$ cat config.mk
export PLATFORM = asap7
export DESIGN_NAME = rxtx_fifo_bridge_flat
export DESIGN_NICKNAME = d
export VERILOG_FILES = /design/src/rtl/rxtx_fifo_bridge_if.sv /design/src/rtl/rxtx_fifo_bridge.sv /design/src/flat_wrapper.sv
export SDC_FILE = /design/constraint.sdc
export NUM_CORES = 1
export LEC_CHECK = 0
export ABC_AREA = 1
export BUFFER_PORTS_ARGS = -buffer_cell BUFx4_ASAP7_75t_R
export CAP_MARGIN = 30
export CORE_ASPECT_RATIO = 1.4
export CORE_MARGIN = 1
export CORE_UTILIZATION = 62
export CORNER = BC
export DETAILED_ROUTE_END_ITERATION = 8
export PLACE_DENSITY = 0.93
export SLEW_MARGIN = 20
export SYNTH_ARGS = -nofsm -noshare
export SYNTH_HDL_FRONTEND = slang
export SYNTH_SLANG_ARGS = --single-unit
$ cat constraint.sdc
# times in ps, capacitances in fF
create_clock -name clk -period 210 [get_ports clk]
set_input_delay 10.5 -clock clk [delete_from_list [all_inputs] [get_ports clk]]
set_output_delay 10.5 -clock clk [all_outputs]
set_load 3 [all_outputs]
$ cat src/rtl/rxtx_fifo_bridge_if.sv
// rtl/rxtx_fifo_bridge_if.sv - receive/transmit stream bundle for rxtx_fifo_bridge
interface rxtx_fifo_bridge_if #(
  parameter int DW = 8
);
  logic [DW-1:0] rxd;
  logic          rx_dv;
  logic          tx_rdy;
  logic [DW-1:0] txd;
  logic          tx_en;

  modport master (
    output rxd, rx_dv, tx_rdy,
    input  txd, tx_en
  );

  modport slave (
    input  rxd, rx_dv, tx_rdy,
    output txd, tx_en
  );
endinterface

$ cat src/rtl/rxtx_fifo_bridge.sv
// rtl/rxtx_fifo_bridge.sv - FIFO bridge with registered output stage and sticky overflow
// Optional statistics counters enabled by RXTX_FIFO_BRIDGE_STATS_EN.
module rxtx_fifo_bridge #(
  parameter int DW    = 8,
  parameter int DEPTH = 16
) (
  input  logic                     clk,
  input  logic                     rst_n,
  rxtx_fifo_bridge_if.slave        bus,
  output logic                     full,
  output logic                     empty,
  output logic [$clog2(DEPTH):0]   level,
  output logic                     ovf,
  input  logic                     ovf_clr
`ifdef RXTX_FIFO_BRIDGE_STATS_EN
  ,
  output logic [31:0]              rx_cnt,
  output logic [31:0]              tx_cnt,
  output logic [15:0]              drop_cnt
`endif
);
  localparam int AW = $clog2(DEPTH);
  localparam logic [AW:0]   LVL_ONE  = (AW+1)'(1);
  localparam logic [AW:0]   LVL_FULL = (AW+1)'(DEPTH);
  localparam logic [AW-1:0] PTR_ONE  = AW'(1);

  logic [DW-1:0] mem [DEPTH];
  logic [AW-1:0] wr_ptr;
  logic [AW-1:0] rd_ptr;
  logic          push;
  logic          drop;
  logic          load;
  logic          xfer;
  logic [AW:0]   level_nxt;

  // Acceptance looks only at the registered full flag, so a same-cycle pop never frees room.
  always_comb begin
    push      = bus.rx_dv && !full;
    drop      = bus.rx_dv && full;
    load      = !empty && (!bus.tx_en || bus.tx_rdy);
    xfer      = bus.tx_en && bus.tx_rdy;
    level_nxt = level;
    if (push && !load)
      level_nxt = level + LVL_ONE;
    else if (!push && load)
      level_nxt = level - LVL_ONE;
  end

  always_ff @(posedge clk) begin
    if (push)
      mem[wr_ptr] <= bus.rxd;
  end

  always_ff @(posedge clk or negedge rst_n) begin
    if (!rst_n) begin
      wr_ptr     <= '0;
      rd_ptr     <= '0;
      level      <= '0;
      full       <= 1'b0;
      empty      <= 1'b1;
      bus.txd    <= '0;
      bus.tx_en  <= 1'b0;
      ovf        <= 1'b0;
    end else begin
      if (push)
        wr_ptr <= wr_ptr + PTR_ONE;
      if (load) begin
        rd_ptr    <= rd_ptr + PTR_ONE;
        bus.txd   <= mem[rd_ptr];
        bus.tx_en <= 1'b1;
      end else if (xfer) begin
        bus.tx_en <= 1'b0;
      end
      level <= level_nxt;
      full  <= (level_nxt == LVL_FULL);
      empty <= (level_nxt == '0);
      if (drop)
        ovf <= 1'b1;
      else if (ovf_clr)
        ovf <= 1'b0;
    end
  end

`ifdef RXTX_FIFO_BRIDGE_STATS_EN
  always_ff @(posedge clk or negedge rst_n) begin
    if (!rst_n) begin
      rx_cnt   <= '0;
      tx_cnt   <= '0;
      drop_cnt <= '0;
    end else begin
      if (push)
        rx_cnt <= rx_cnt + 32'd1;
      if (xfer)
        tx_cnt <= tx_cnt + 32'd1;
      if (drop && drop_cnt != 16'hFFFF)
        drop_cnt <= drop_cnt + 16'd1;
    end
  end
`endif
endmodule

$ cat src/flat_wrapper.sv
// flat-port wrapper written by rule: the top's interface ports become plain ports
module rxtx_fifo_bridge_flat 
#(
  parameter int DW    = 8,
  parameter int DEPTH = 16
)
  (clk, rst_n, full, empty, level, ovf, ovf_clr, bus_rxd, bus_rx_dv, bus_tx_rdy, bus_txd, bus_tx_en);
  rxtx_fifo_bridge_if #(.DW(DW)) bus_i ();
  input  logic clk;
  input  logic rst_n;
  output logic full;
  output logic empty;
  output logic [$clog2(DEPTH):0] level;
  output logic ovf;
  input  logic ovf_clr;
  input wire logic [$bits(bus_i.rxd)-1:0] bus_rxd;
  input wire logic [$bits(bus_i.rx_dv)-1:0] bus_rx_dv;
  input wire logic [$bits(bus_i.tx_rdy)-1:0] bus_tx_rdy;
  output wire logic [$bits(bus_i.txd)-1:0] bus_txd;
  output wire logic [$bits(bus_i.tx_en)-1:0] bus_tx_en;
  assign bus_i.rxd = bus_rxd;
  assign bus_i.rx_dv = bus_rx_dv;
  assign bus_i.tx_rdy = bus_tx_rdy;
  assign bus_txd = bus_i.txd;
  assign bus_tx_en = bus_i.tx_en;
  rxtx_fifo_bridge #(.DW(DW), .DEPTH(DEPTH)) u_core (.clk(clk), .rst_n(rst_n), .bus(bus_i), .full(full), .empty(empty), .level(level), .ovf(ovf), .ovf_clr(ovf_clr));
endmodule
; ---- Word level (Yosys, flattened, before mapping)
; Memory sizes are Yosys's and may differ from the RTL's. A register that Yosys moved wholly into a read port is not among the register bits.
; Index checks and enable logic that the tools add are counted.
[word_totals]
regBits = 17
ramBits = 128
inputBits = 13
output_inout_bits = 17
wordCells = 37
n_memories = 1
[op_classes]
n_addsub = 4
eq_ne = 1
n_mux = 8
n_reduce_logical = 16
[memory_table]
columns = memory, words, width, rd, rd_clocked_by_memory_dff, write_ports, line
row1 = u_core.mem, 16, 8, 1, 1, 1, rxtx_fifo_bridge.sv:27  ; logic [DW-1:0] mem [DEPTH];
[ops]
columns = operator, n
row1 = $mux 5, 2
row2 = $add 4x1->4 const B, 2
row3 = $logic_and 1x1->1, 6
row4 = $logic_not 1->1, 6
row5 = $mux 1, 6
row6 = $add 5x1->5 const B, 1
row7 = $eq 5x5->1 const B, 1
row8 = $logic_not 5->1, 1
row9 = $sub 5x1->5 const B, 1
row10 = $reduce_bool 2->1, 2
row11 = $logic_or 1x1->1, 1

; ---- Logic depth before layout (Yosys ltp)
; Gate-level depths: netlist of the first run.
[depth]
word_depth = 7
depth_mapped = 10
mapped_depth_nobuf = 8

; ---- Least setup slack after synthesis of the first run
; OpenSTA, ideal clock, no wires.
[synth_path]
kind = flip-flop to flip-flop
start = reg u_core.wr_ptr[2]
end = mem u_core.mem[8][7]
setup_time_ps = 15.1
arrival_ps = 167.3
required_ps = 194.9
setup_slack_ps = 27.6
stages_incl_launch_ff = 6
path_buffers = 1
period_less_slack_ps = 182.4
cell_sequence = DFFASRHQNx1 > INVx1 > NOR2x1 > NAND2x2 > BUFx3 > OA21x2
[synth_rtl]
columns = item, line
row1 = start: declaration, rxtx_fifo_bridge.sv:28  ; logic [AW-1:0] wr_ptr;
row2 = start signal: assignment, rxtx_fifo_bridge.sv:66  ; wr_ptr <= wr_ptr + PTR_ONE;
row3 = end: declaration, rxtx_fifo_bridge.sv:27
; No word-level cell before the write port.

==> results.toml, run 1 <==
[detailed_routing]
drc = 0
initialDrtViolationCount = 95
drtPass1Iterations = 4
wl_per_cell_um = 2.11
vias = 7187
ant_nets = 0
routed_via_density = 7.03
totalWireLength_um = 2150

[grt]
use_m4_pct = 2.94
grt_pass1_vias = 6670
use_m2_pct = 24.1
busiest_layer = "M3"
grt_max_degree = 48
grt.overflow.total = 0
grt.total_usage_pct = 11.6
grt_pass1_wl_um = 3440
gr-usage-m3_pct = 26.1

[logic_synthesis]
synth_flop_cell = "DFFHQNx1"
async_reset_ff_share_pct = 16.3
yosys-top-cells-area = "DFFHQNx1 34%, OA21x2 13%, NAND2x1 10%, DFFASRHQNx1 8.6%, AO21x1 5.7%"
synthesis.area_um2 = 110
ys_ff_latch = 153
syn_area_per_cell_um2 = 0.135
synth_common_cells = "140 x OA21x2, 132 x NAND2x1, 128 x DFFHQNx1"
synth_cell_types = 33
seq_area_frac_synth_pct = 42.5
synth.largest_area_cell = "DFFHQNx1"
yosysWarnings = 1
syn_inst = 816
synth_top_area_share_pct = 33.9
yosysMostFrequentCell = "OA21x2"

[pwr]
power_frac_seq_pct = 35.3
p_comb_share_pct = 46.2
total_power_mw = 6.79
ir_worst_vdd_mv = 27.7
internal-power_mw = 4.33
clock_power_share_pct = 18.5
switchingPower_mw = 2.45
p_leak_nw = 72.5
switching_share_pct = 36.1
power.density_mw_per_mm2 = 54900

[timing]
rsz0062_at_grt = "no"
drv_slew = 0
finalSetupViolations = 0
slew_headroom_pct = 69.4
finalCritPeriodShare_pct = 96.8
tightest_slew_ps = 97.9
hold_viol = 0
hold-worst-slack_ps = 2.47
skew_ps = 5.90
period_needed_ps = 203
tns_ps = 0
clock.fmax_ghz = 4.92

[min_path]
hp-class = "in2reg"
hold_depth = 4
holdCritStartpoint = "bus_rx_dv"

[clocking]
clock_path_buffers = 2
numCtsBuffers = 17
cts_sinks = 153
root_buffer = "BUFx4"
cts.clk_slew.worst_paths_ps = 14
cts_max_level = 4
ctsResizeCount = 0
cts_tree = "done"
clock_latency_ps = 65

[setup_path]
critical_path_class = "reg2reg"
cp.arrival_ps = 250
critPathLaunch = "u_core.rd_ptr[1]$_DFFE_PN0P_"
cp-start-kind = "flop"
rr_worst_depth = 7
worstReg2RegStart = "u_core.rd_ptr[1]$_DFFE_PN0P_"
end_kind = "flop"
critPathMaxFanout = 47
worstPathRequired_ps = 257

[layout]
n_antenna_cell = 0
fin_cells = 1022
drive_gt1_share_pct = 34.0
nets = 906
fillers = 747
area_growth_pct = 12.3

[die]
design.portCount = 30
row_count = 58
start_util_pct = 62.6
die_w_um = 13.3
dieHeight_um = 17.8
core_area_um2 = 176
dieArea_um2 = 236

[run]
cap_violations = 0

[place]
place_hpwl_um = 1390
dp_cells = 953
globalplace.congestion = 0.557
port_buffers = 29

[outcome]
status = "completed"
[worst paths after layout]
path                                                  to  slack, ps
max                        u_core.bus.txd[5]$_DFFE_PN0P_          7
min                         u_core.wr_ptr[0]$_DFFE_PN0P_          2
max reg2reg                u_core.bus.txd[5]$_DFFE_PN0P_          7
min reg2reg                  u_core.mem[12][6]$_DFFE_PP_         45
max in group asynchronous         u_core.empty$_DFF_PN1_        159
min in group asynchronous   u_core.bus.tx_en$_DFFE_PN0P_          9
[through the flow]
stage	setup WS (ps)	instance area, um2	utilization [%]
2_1_floorplan	27.6	111	-
3_3_place_gp	23.3	115	65.1
3_5_place_dp	21.1	115	65.1
4_1_cts	16.1	123	70.1
5_1_grt	5.71	124	70.3
6_report	6.79	124	70.3
[sequential cells by signal (all words and copies together), names as in the netlist]
signal,count
u_core.bus.tx_en,1
u_core.bus.txd,8
u_core.empty,1
u_core.full,1
u_core.level,5
u_core.mem,128
u_core.ovf,1
u_core.rd_ptr,4
u_core.wr_ptr,4
[kinds of logic (layout without fill, tap and decap cells)]
family | after synthesis | in the layout | share of synthesized area (%)
AOI/OAI and AO/OA | 287 | 287 | 26.9
and+or+nand+nor | 253 | 253 | 21.9
DFF | 153 | 153 | 42.5
buffers and inverters | 111 | 177 | 7.11
xor gates and xnor gates | 11 | 11 | 1.60
other | 1 | 25 | 0.0397
[cell type report]
cell class,instances,area (um2),share of cell area (%)
clock buffers,27,5.92,4.79
clock inverters,5,0.423,0.342
inverters,59,2.74,2.22
multi-input cells,551,55.4,44.8
flip-flops and latches,153,46.8,37.9
well taps,116,3.38,2.74
tie cells,25,1.09,0.885
repair buffers,86,7.83,6.33
[critical path, cell delays in order (launching register included)]
cell,delay (ps)
DFFASRHQNx1,58
INVx1,13
BUFx6f,24
AO21x1,26
AOI21x1,10
OR3x1,16
AOI21x1,10
AOI21x1,11
[cells in the final DEF, fill, tap and decap left out]
cell type	n
INVx3	3
NOR3x1	2
BUFx10	16
AOI21x1	51
BUFx6f	7
OA21x2	140
XOR2x2	10
BUFx4f	2
INVx5	3
NOR3x2	1
AOI221x1	2
AND2x2	9
AND2x6	1
AND3x4	1
INVx2	4
NOR2x1	69
AND3x1	6
AO22x1	1
DFFHQNx1	128
NAND3x1	2
AOI211x1	1
DFFASRHQNx1	25
BUFx4	30
INVx4	1
NAND2x1	132
BUFx2	37
NOR2x2	2
NAND2x2	17
OR3x1	9
AND2x4	2
BUFx3	14
INVx1	53
BUFx24	3
BUFx12	4
AO21x1	72
OAI21x1	20
TIEHIx1	25
XNOR2x2	1
[power by group through the flow]
stage          clock (mW)  sequential, mW  combinational, mW
2_1_floorplan           0            2.37               2.77
3_3_place_gp            0            2.42               3.03
3_5_place_dp            0            2.42               3.06
4_1_cts              1.25            2.40               3.10
5_1_grt              1.29            2.42               3.25
6_report             1.26            2.40               3.13
[routing by layer]
metal / part of all wire, % / vias up / routed length (um)
M5: 2.2 / 0 / 47
M1: - / 2789 / -
M2: 32 / 3947 / 696
M3: 56 / 413 / 1210
M7: 0 / - / 0
M6: 0 / 0 / 0
M4: 9.3 / 38 / 201
[timing repair]
action,in CTS,in global routing
hold buffers,33,3
hold endpoints to repair,150,5
endpoints found under the setup margin,0,1
setup buffers,0,1
(Power assumes the default switching activity.)
==> run 2: changes to the inputs <==
Settings changed: PLACE_DENSITY 0.93 to 0.8.
==> results.toml, run 2 (synthesized netlist as in run 1, its figures left out) <==
[outcome]
status = "completed"

[layout]
regMostFlops = "u_core.mem"
final_cell_mix = "140 x OA21x2, 132 x NAND2x1, 128 x DFFHQNx1, 72 x AO21x1, 69 x NOR2x1"
layout_commonest_cell = "OA21x2"
largest_register_ffs = 128
drive_gt1_share_pct = 33.4
top_regs = "u_core.mem (128), u_core.bus.txd (8), u_core.level (5)"
register_area_um2 = 46.8
area_growth_pct = 11.0
fillers = 886
multi_input_area_um2 = 55.4
nets = 898
n_antenna_cell = 0
finalCoreUtilization_pct = 69.4
fin_cells = 1014

[min_path]
hp-class = "in2reg"
hold_end = "u_core.mem[2][5]$_DFFE_PP_"
hold_depth = 5
holdCritStartpoint = "bus_rxd[5]"

[setup_path]
cp.arrival_ps = 258
worst-path-buf-inv = 1
worstPathRequired_ps = 264
worstReg2RegStart = "u_core.wr_ptr[1]$_DFFE_PN0P_"
reg2reg_slack_ps = 6
critPathMaxFanout = 16
path_delay_family = "simple AND/OR/NAND/NOR gates"
rr_worst_depth = 5
r2r-end = "u_core.mem[14][4]$_DFFE_PP_"
end_kind = "flop"
critical_path.cell_chain = "INVx1 > AND3x1 > NAND2x2 > NAND2x1 > OA21x2"
slowest_stage = "DFFASRHQNx1"
critical_path_class = "reg2reg"
cp-start-kind = "flop"
critPathMaxStageDelay_ps = 50

[timing]
finalCritPeriodShare_pct = 97.3
hold_viol = 0
clock.fmax_ghz = 4.89
drv_slew = 0
slew_headroom_pct = 71.0
tightest_slew_ps = 92.7
rsz0062_at_grt = "no"
period_needed_ps = 204
tns_ps = 0
finalSetupViolations = 0
skew_ps = 5.39
layout_setup_ws_ps = 5.69

[place]
pre_cts_slack_ps = 8.03
port_buffers = 29
globalplace.congestion = 0.541
place_hpwl_um = 1480
dp_cells = 946

[grt]
grt.total_usage_pct = 11.9
grt_max_degree = 48
grt.overflow.total = 0
grt_pass1_wl_um = 3520
grt_pass1_vias = 6707

[detailed_routing]
routed_via_density = 7.07
drtPass1Iterations = 3
wl_per_cell_um = 2.20
initialDrtViolationCount = 81
drc = 0
ant_nets = 0
totalWireLength_um = 2240
vias = 7168

[die]
dieArea_um2 = 236
dieHeight_um = 17.8
die_w_um = 13.3
start_util_pct = 62.6
core_area_um2 = 176
design.portCount = 30
row_count = 58

[pwr]
power.density_mw_per_mm2 = 54300
p_leak_nw = 70.6
ir_worst_vdd_mv = 30.4

[clocking]
cts_sinks = 153
clock_path_buffers = 2
root_buffer = "BUFx4"
postCtsSetupBuffers = 0
clock_latency_ps = 64
cts_max_level = 4
cts.clk_slew.worst_paths_ps = 13
cts_tree = "done"
numCtsBuffers = 17

[run]
cap_violations = 0
==> run 2: changes by cell type in the layout (fill, tap and decap cells not counted), sizes merged <==
cell and change:
BUF -13, INV +5
==> run 2: worst max-delay path by stage <==
stage	start	end	slack, ps	depth (start not counted)
floorplan	u_core.wr_ptr[2]$_DFFE_PN0P_	u_core.mem[8][7]$_DFFE_PP_	28	5
global route	u_core.full$_DFF_PN0_	u_core.mem[14][3]$_DFFE_PP_	2	5
finish	u_core.wr_ptr[1]$_DFFE_PN0P_	u_core.mem[14][4]$_DFFE_PP_	6	5
global placement	u_core.full$_DFF_PN0_	u_core.mem[2][0]$_DFFE_PP_	8	5
CTS	u_core.full$_DFF_PN0_	u_core.mem[2][3]$_DFFE_PP_	11	5
detailed placement	u_core.full$_DFF_PN0_	u_core.mem[14][6]$_DFFE_PP_	8	5
==> run 2: metrics by stage <==
stage	power, mW	hold WS [ps]	area [um2]
floorplan	5.14	-15.3	111
detailed placement	5.50	20.3	114
global route	6.81	0.343	122
CTS	6.62	1.61	122
finish	6.63	3.01	122
global placement	5.46	20.4	114
==> run 2: routing by layer <==
layer	vias up	track usage, %	wire length (um)
M3	355	27.4	1250
M5	0	2.16	30
M2	4009	25.1	776
M6	0	0	0
M7	-	0	0
M4	31	2.91	173
M1	2773	-	-
==> run 2: where the power goes <==
part	leakage [nW]	switching, mW	internal [mW]
Sequential	21.2	0.409	2.00
Combinational	44.2	1.58	1.52
Clock	5.12	0.472	0.644
Total	70.6	2.46	4.16
==> run 2: layout make-up <==
cell class              instances  share of cell area, %
multi-input cells             551                   45.4
repair buffers                 78                   5.88
clock inverters                10                  0.776
clock buffers                  22                   3.76
well taps                     116                   2.77
tie cells                      25                  0.895
inverters                      59                   2.24
flip-flops and latches        153                   38.3
==> run 2: repair_timing <==
item	CTS	global route
resized for setup	0	0
hold buffers	35	1
endpoints found under the hold margin	148	1
==> run 2: worst min-delay path, delay by kind of cell <==
family	cells	cell delay, ps
buffers and inverters	3	40
AOI/OAI and AO/OA	1	13
and+or+nand+nor	1	12
==> run 3: changes to the inputs <==
Settings changed: ABC_AREA 1 to unset, CORE_UTILIZATION 62 to 63, PLACE_DENSITY 0.8 to 0.81.
Clock period 210 ps to 260 ps, I/O delays scaled along.
==> results.toml, run 3 <==
[pwr]
switchingPower_mw = 1.62
ir_worst_vdd_mv = 17.2
total_power_mw = 5.07
switching_share_pct = 32.0
p_leak_nw = 67.6
internal-power_mw = 3.45
clock_power_share_pct = 18.0
power.density_mw_per_mm2 = 44500
p_comb_share_pct = 42.0
power_frac_seq_pct = 40.1

[place]
port_buffers = 29
globalplace.congestion = 0.602
place_hpwl_um = 1280

[clocking]
postCtsSetupBuffers = 0
clock_path_buffers = 2
clock_latency_ps = 62
cts_sinks = 153
root_buffer = "BUFx4"
cts_max_level = 4
cts_tree = "done"
numCtsBuffers = 17
cts.clk_slew.worst_paths_ps = 12

[logic_synthesis]
synth_common_cells = "128 x DFFHQNx1, 115 x AO21x1, 83 x NAND2x1, 83 x OA21x2, 75 x AND2x2"
async_reset_ff_share_pct = 16.3
synthesis.area_um2 = 105
yosysMostFrequentCell = "DFFHQNx1"
synth_cell_types = 34
seq_area_frac_synth_pct = 44.7
syn_inst = 747
yosys-top-cells-area = "DFFHQNx1 36%, AO21x1 9.6%, DFFASRHQNx1 9.1%, OA21x2 8.1%, NAND2x1 6.9%"
synth_flop_cell = "DFFHQNx1"
synth_top_area_share_pct = 35.7
synth.largest_area_cell = "DFFHQNx1"
ys_ff_latch = 153
yosysWarnings = 1
syn_area_per_cell_um2 = 0.140

[setup_path]
worstPathRequired_ps = 307
cp-start-kind = "flop"
critical_path_class = "reg2reg"
end_kind = "flop"
cp.arrival_ps = 274
rr_worst_depth = 6
worstReg2RegStart = "u_core.rd_ptr[0]$_DFFE_PN0P_"
r2r-end = "u_core.bus.txd[1]$_DFFE_PN0P_"
critPathMaxFanout = 60
reg2reg_slack_ps = 33

[layout]
largest_register_ffs = 128
nets = 812
layout_commonest_cell = "DFFHQNx1"
n_antenna_cell = 0
register_area_um2 = 46.8
fillers = 807
drive_gt1_share_pct = 36.5
final_cell_mix = "128 x DFFHQNx1, 115 x AO21x1, 83 x OA21x2, 83 x NAND2x1, 75 x AND2x2"
multi_input_area_um2 = 49.8
regMostFlops = "u_core.mem"
top_regs = "u_core.mem (128), u_core.bus.txd (8), u_core.level (5)"
area_growth_pct = 9.03

[timing]
drv_slew = 0
hold_viol = 0
hold-worst-slack_ps = 0.507
rsz0062_at_grt = "no"
tightest_slew_ps = 114
slew_headroom_pct = 64.2
clock.fmax_ghz = 4.40
skew_ps = 3.39
tns_ps = 0
period_needed_ps = 227
finalSetupViolations = 0
finalCritPeriodShare_pct = 87.4

[die]
design.portCount = 30
start_util_pct = 63.8
core_area_um2 = 164
row_count = 56
dieArea_um2 = 222
die_w_um = 12.9
dieHeight_um = 17.2

[detailed_routing]
drc = 0
drtPass1Iterations = 5
ant_nets = 0
totalWireLength_um = 1970
routed_via_density = 7.30
wl_m2_um = 691
wl_m4_um = 187
vias = 6744
initialDrtViolationCount = 102
wl_per_cell_um = 2.13
m3WireLength_um = 1050

[outcome]
status = "completed"

[grt]
grt_pass1_vias = 6341
grt.total_usage_pct = 11.0
grt_pass1_wl_um = 3150
grt.overflow.total = 0
grt_max_degree = 66

[min_path]
hp-class = "in2async"

[run]
cap_violations = 0
## run 3: final cells by class
| cell class | count | area share, % |
|---|---|---|
| Multi-Input combinational cell | 504 | 43.7 |
| Inverter | 29 | 1.16 |
| Clock inverter | 7 | 0.524 |
| Tap cell | 112 | 2.86 |
| Timing Repair Buffer | 69 | 5.38 |
| Tie cell | 25 | 0.958 |
| Sequential cell | 153 | 41.0 |
| Clock buffer | 25 | 4.42 |
## run 3: through the flow
| stage | utilization, % | area, um2 | instances | setup WS, ps |
|---|---|---|---|---|
| after floorplan | - | 106 | 771 | 74.3 |
| final | 69.5 | 114 | 924 | 32.7 |
| after detailed placement | 64.8 | 106 | 862 | 48.4 |
| after CTS | 69.5 | 114 | 924 | 52.4 |
| after global routing | 69.5 | 114 | 924 | 30.1 |
| after global placement | 64.8 | 106 | 862 | 52.8 |
## run 3: metal layers
metal  track usage, %  vias to the layer above  part of all wire [%]
M7                  0                        -                     0
M6                  0                        0                     0
M5               2.38                        0                   1.6
M4               2.44                       41                   9.5
M3               24.3                      394                    54
M2               24.2                     3707                    35
M1                  -                     2602                     -
## run 3: worst max-delay path, stage by stage, from the launching register on
cell and delay, ps:
DFFASRHQNx1 48, INVx1 24, BUFx6f 26, AO21x1 29, AO221x1 25, OA22x2 21
OAI21x1 6
## run 3: repair_timing
item / 4_1_cts / 5_1_grt
hold buffers: 30 / 0
endpoints found under the hold margin: 156 / 0
setup endpoints to repair: 0 / 0
resized for setup: 0 / 0
## run 3: power by group through the flow
stage | sequential [mW] | combinational [mW] | clock [mW]
floorplan | 1.99 | 1.98 | 0
global placement | 2.05 | 2.07 | 0
detailed placement | 2.06 | 2.10 | 0
CTS | 2.03 | 2.12 | 0.916
global route | 2.06 | 2.21 | 0.941
finish | 2.03 | 2.13 | 0.912
## run 3: worst max-delay path by stage
stage / startpoint / end / slack [ps] / cells past startpoint
global route: u_core.rd_ptr[0]$_DFFE_PN0P_ / u_core.bus.txd[7]$_DFFE_PN0P_ / 30 / 6
global placement: u_core.full$_DFF_PN0_ / u_core.mem[11][7]$_DFFE_PP_ / 53 / 5
floorplan: u_core.full$_DFF_PN0_ / u_core.mem[15][6]$_DFFE_PP_ / 74 / 7
finish: u_core.rd_ptr[0]$_DFFE_PN0P_ / u_core.bus.txd[1]$_DFFE_PN0P_ / 33 / 6
detailed placement: u_core.full$_DFF_PN0_ / u_core.mem[3][1]$_DFFE_PP_ / 48 / 5
CTS: u_core.rd_ptr[0]$_DFFE_PN0P_ / u_core.bus.txd[5]$_DFFE_PN0P_ / 52 / 6
## run 3: kinds of logic after synthesis
kind of cell	synth area share [%]
compound gates	25.2
simple gates	20.7
flops	44.7
buf+inv	7.62
xor+xnor	1.69
other cells	0.0418
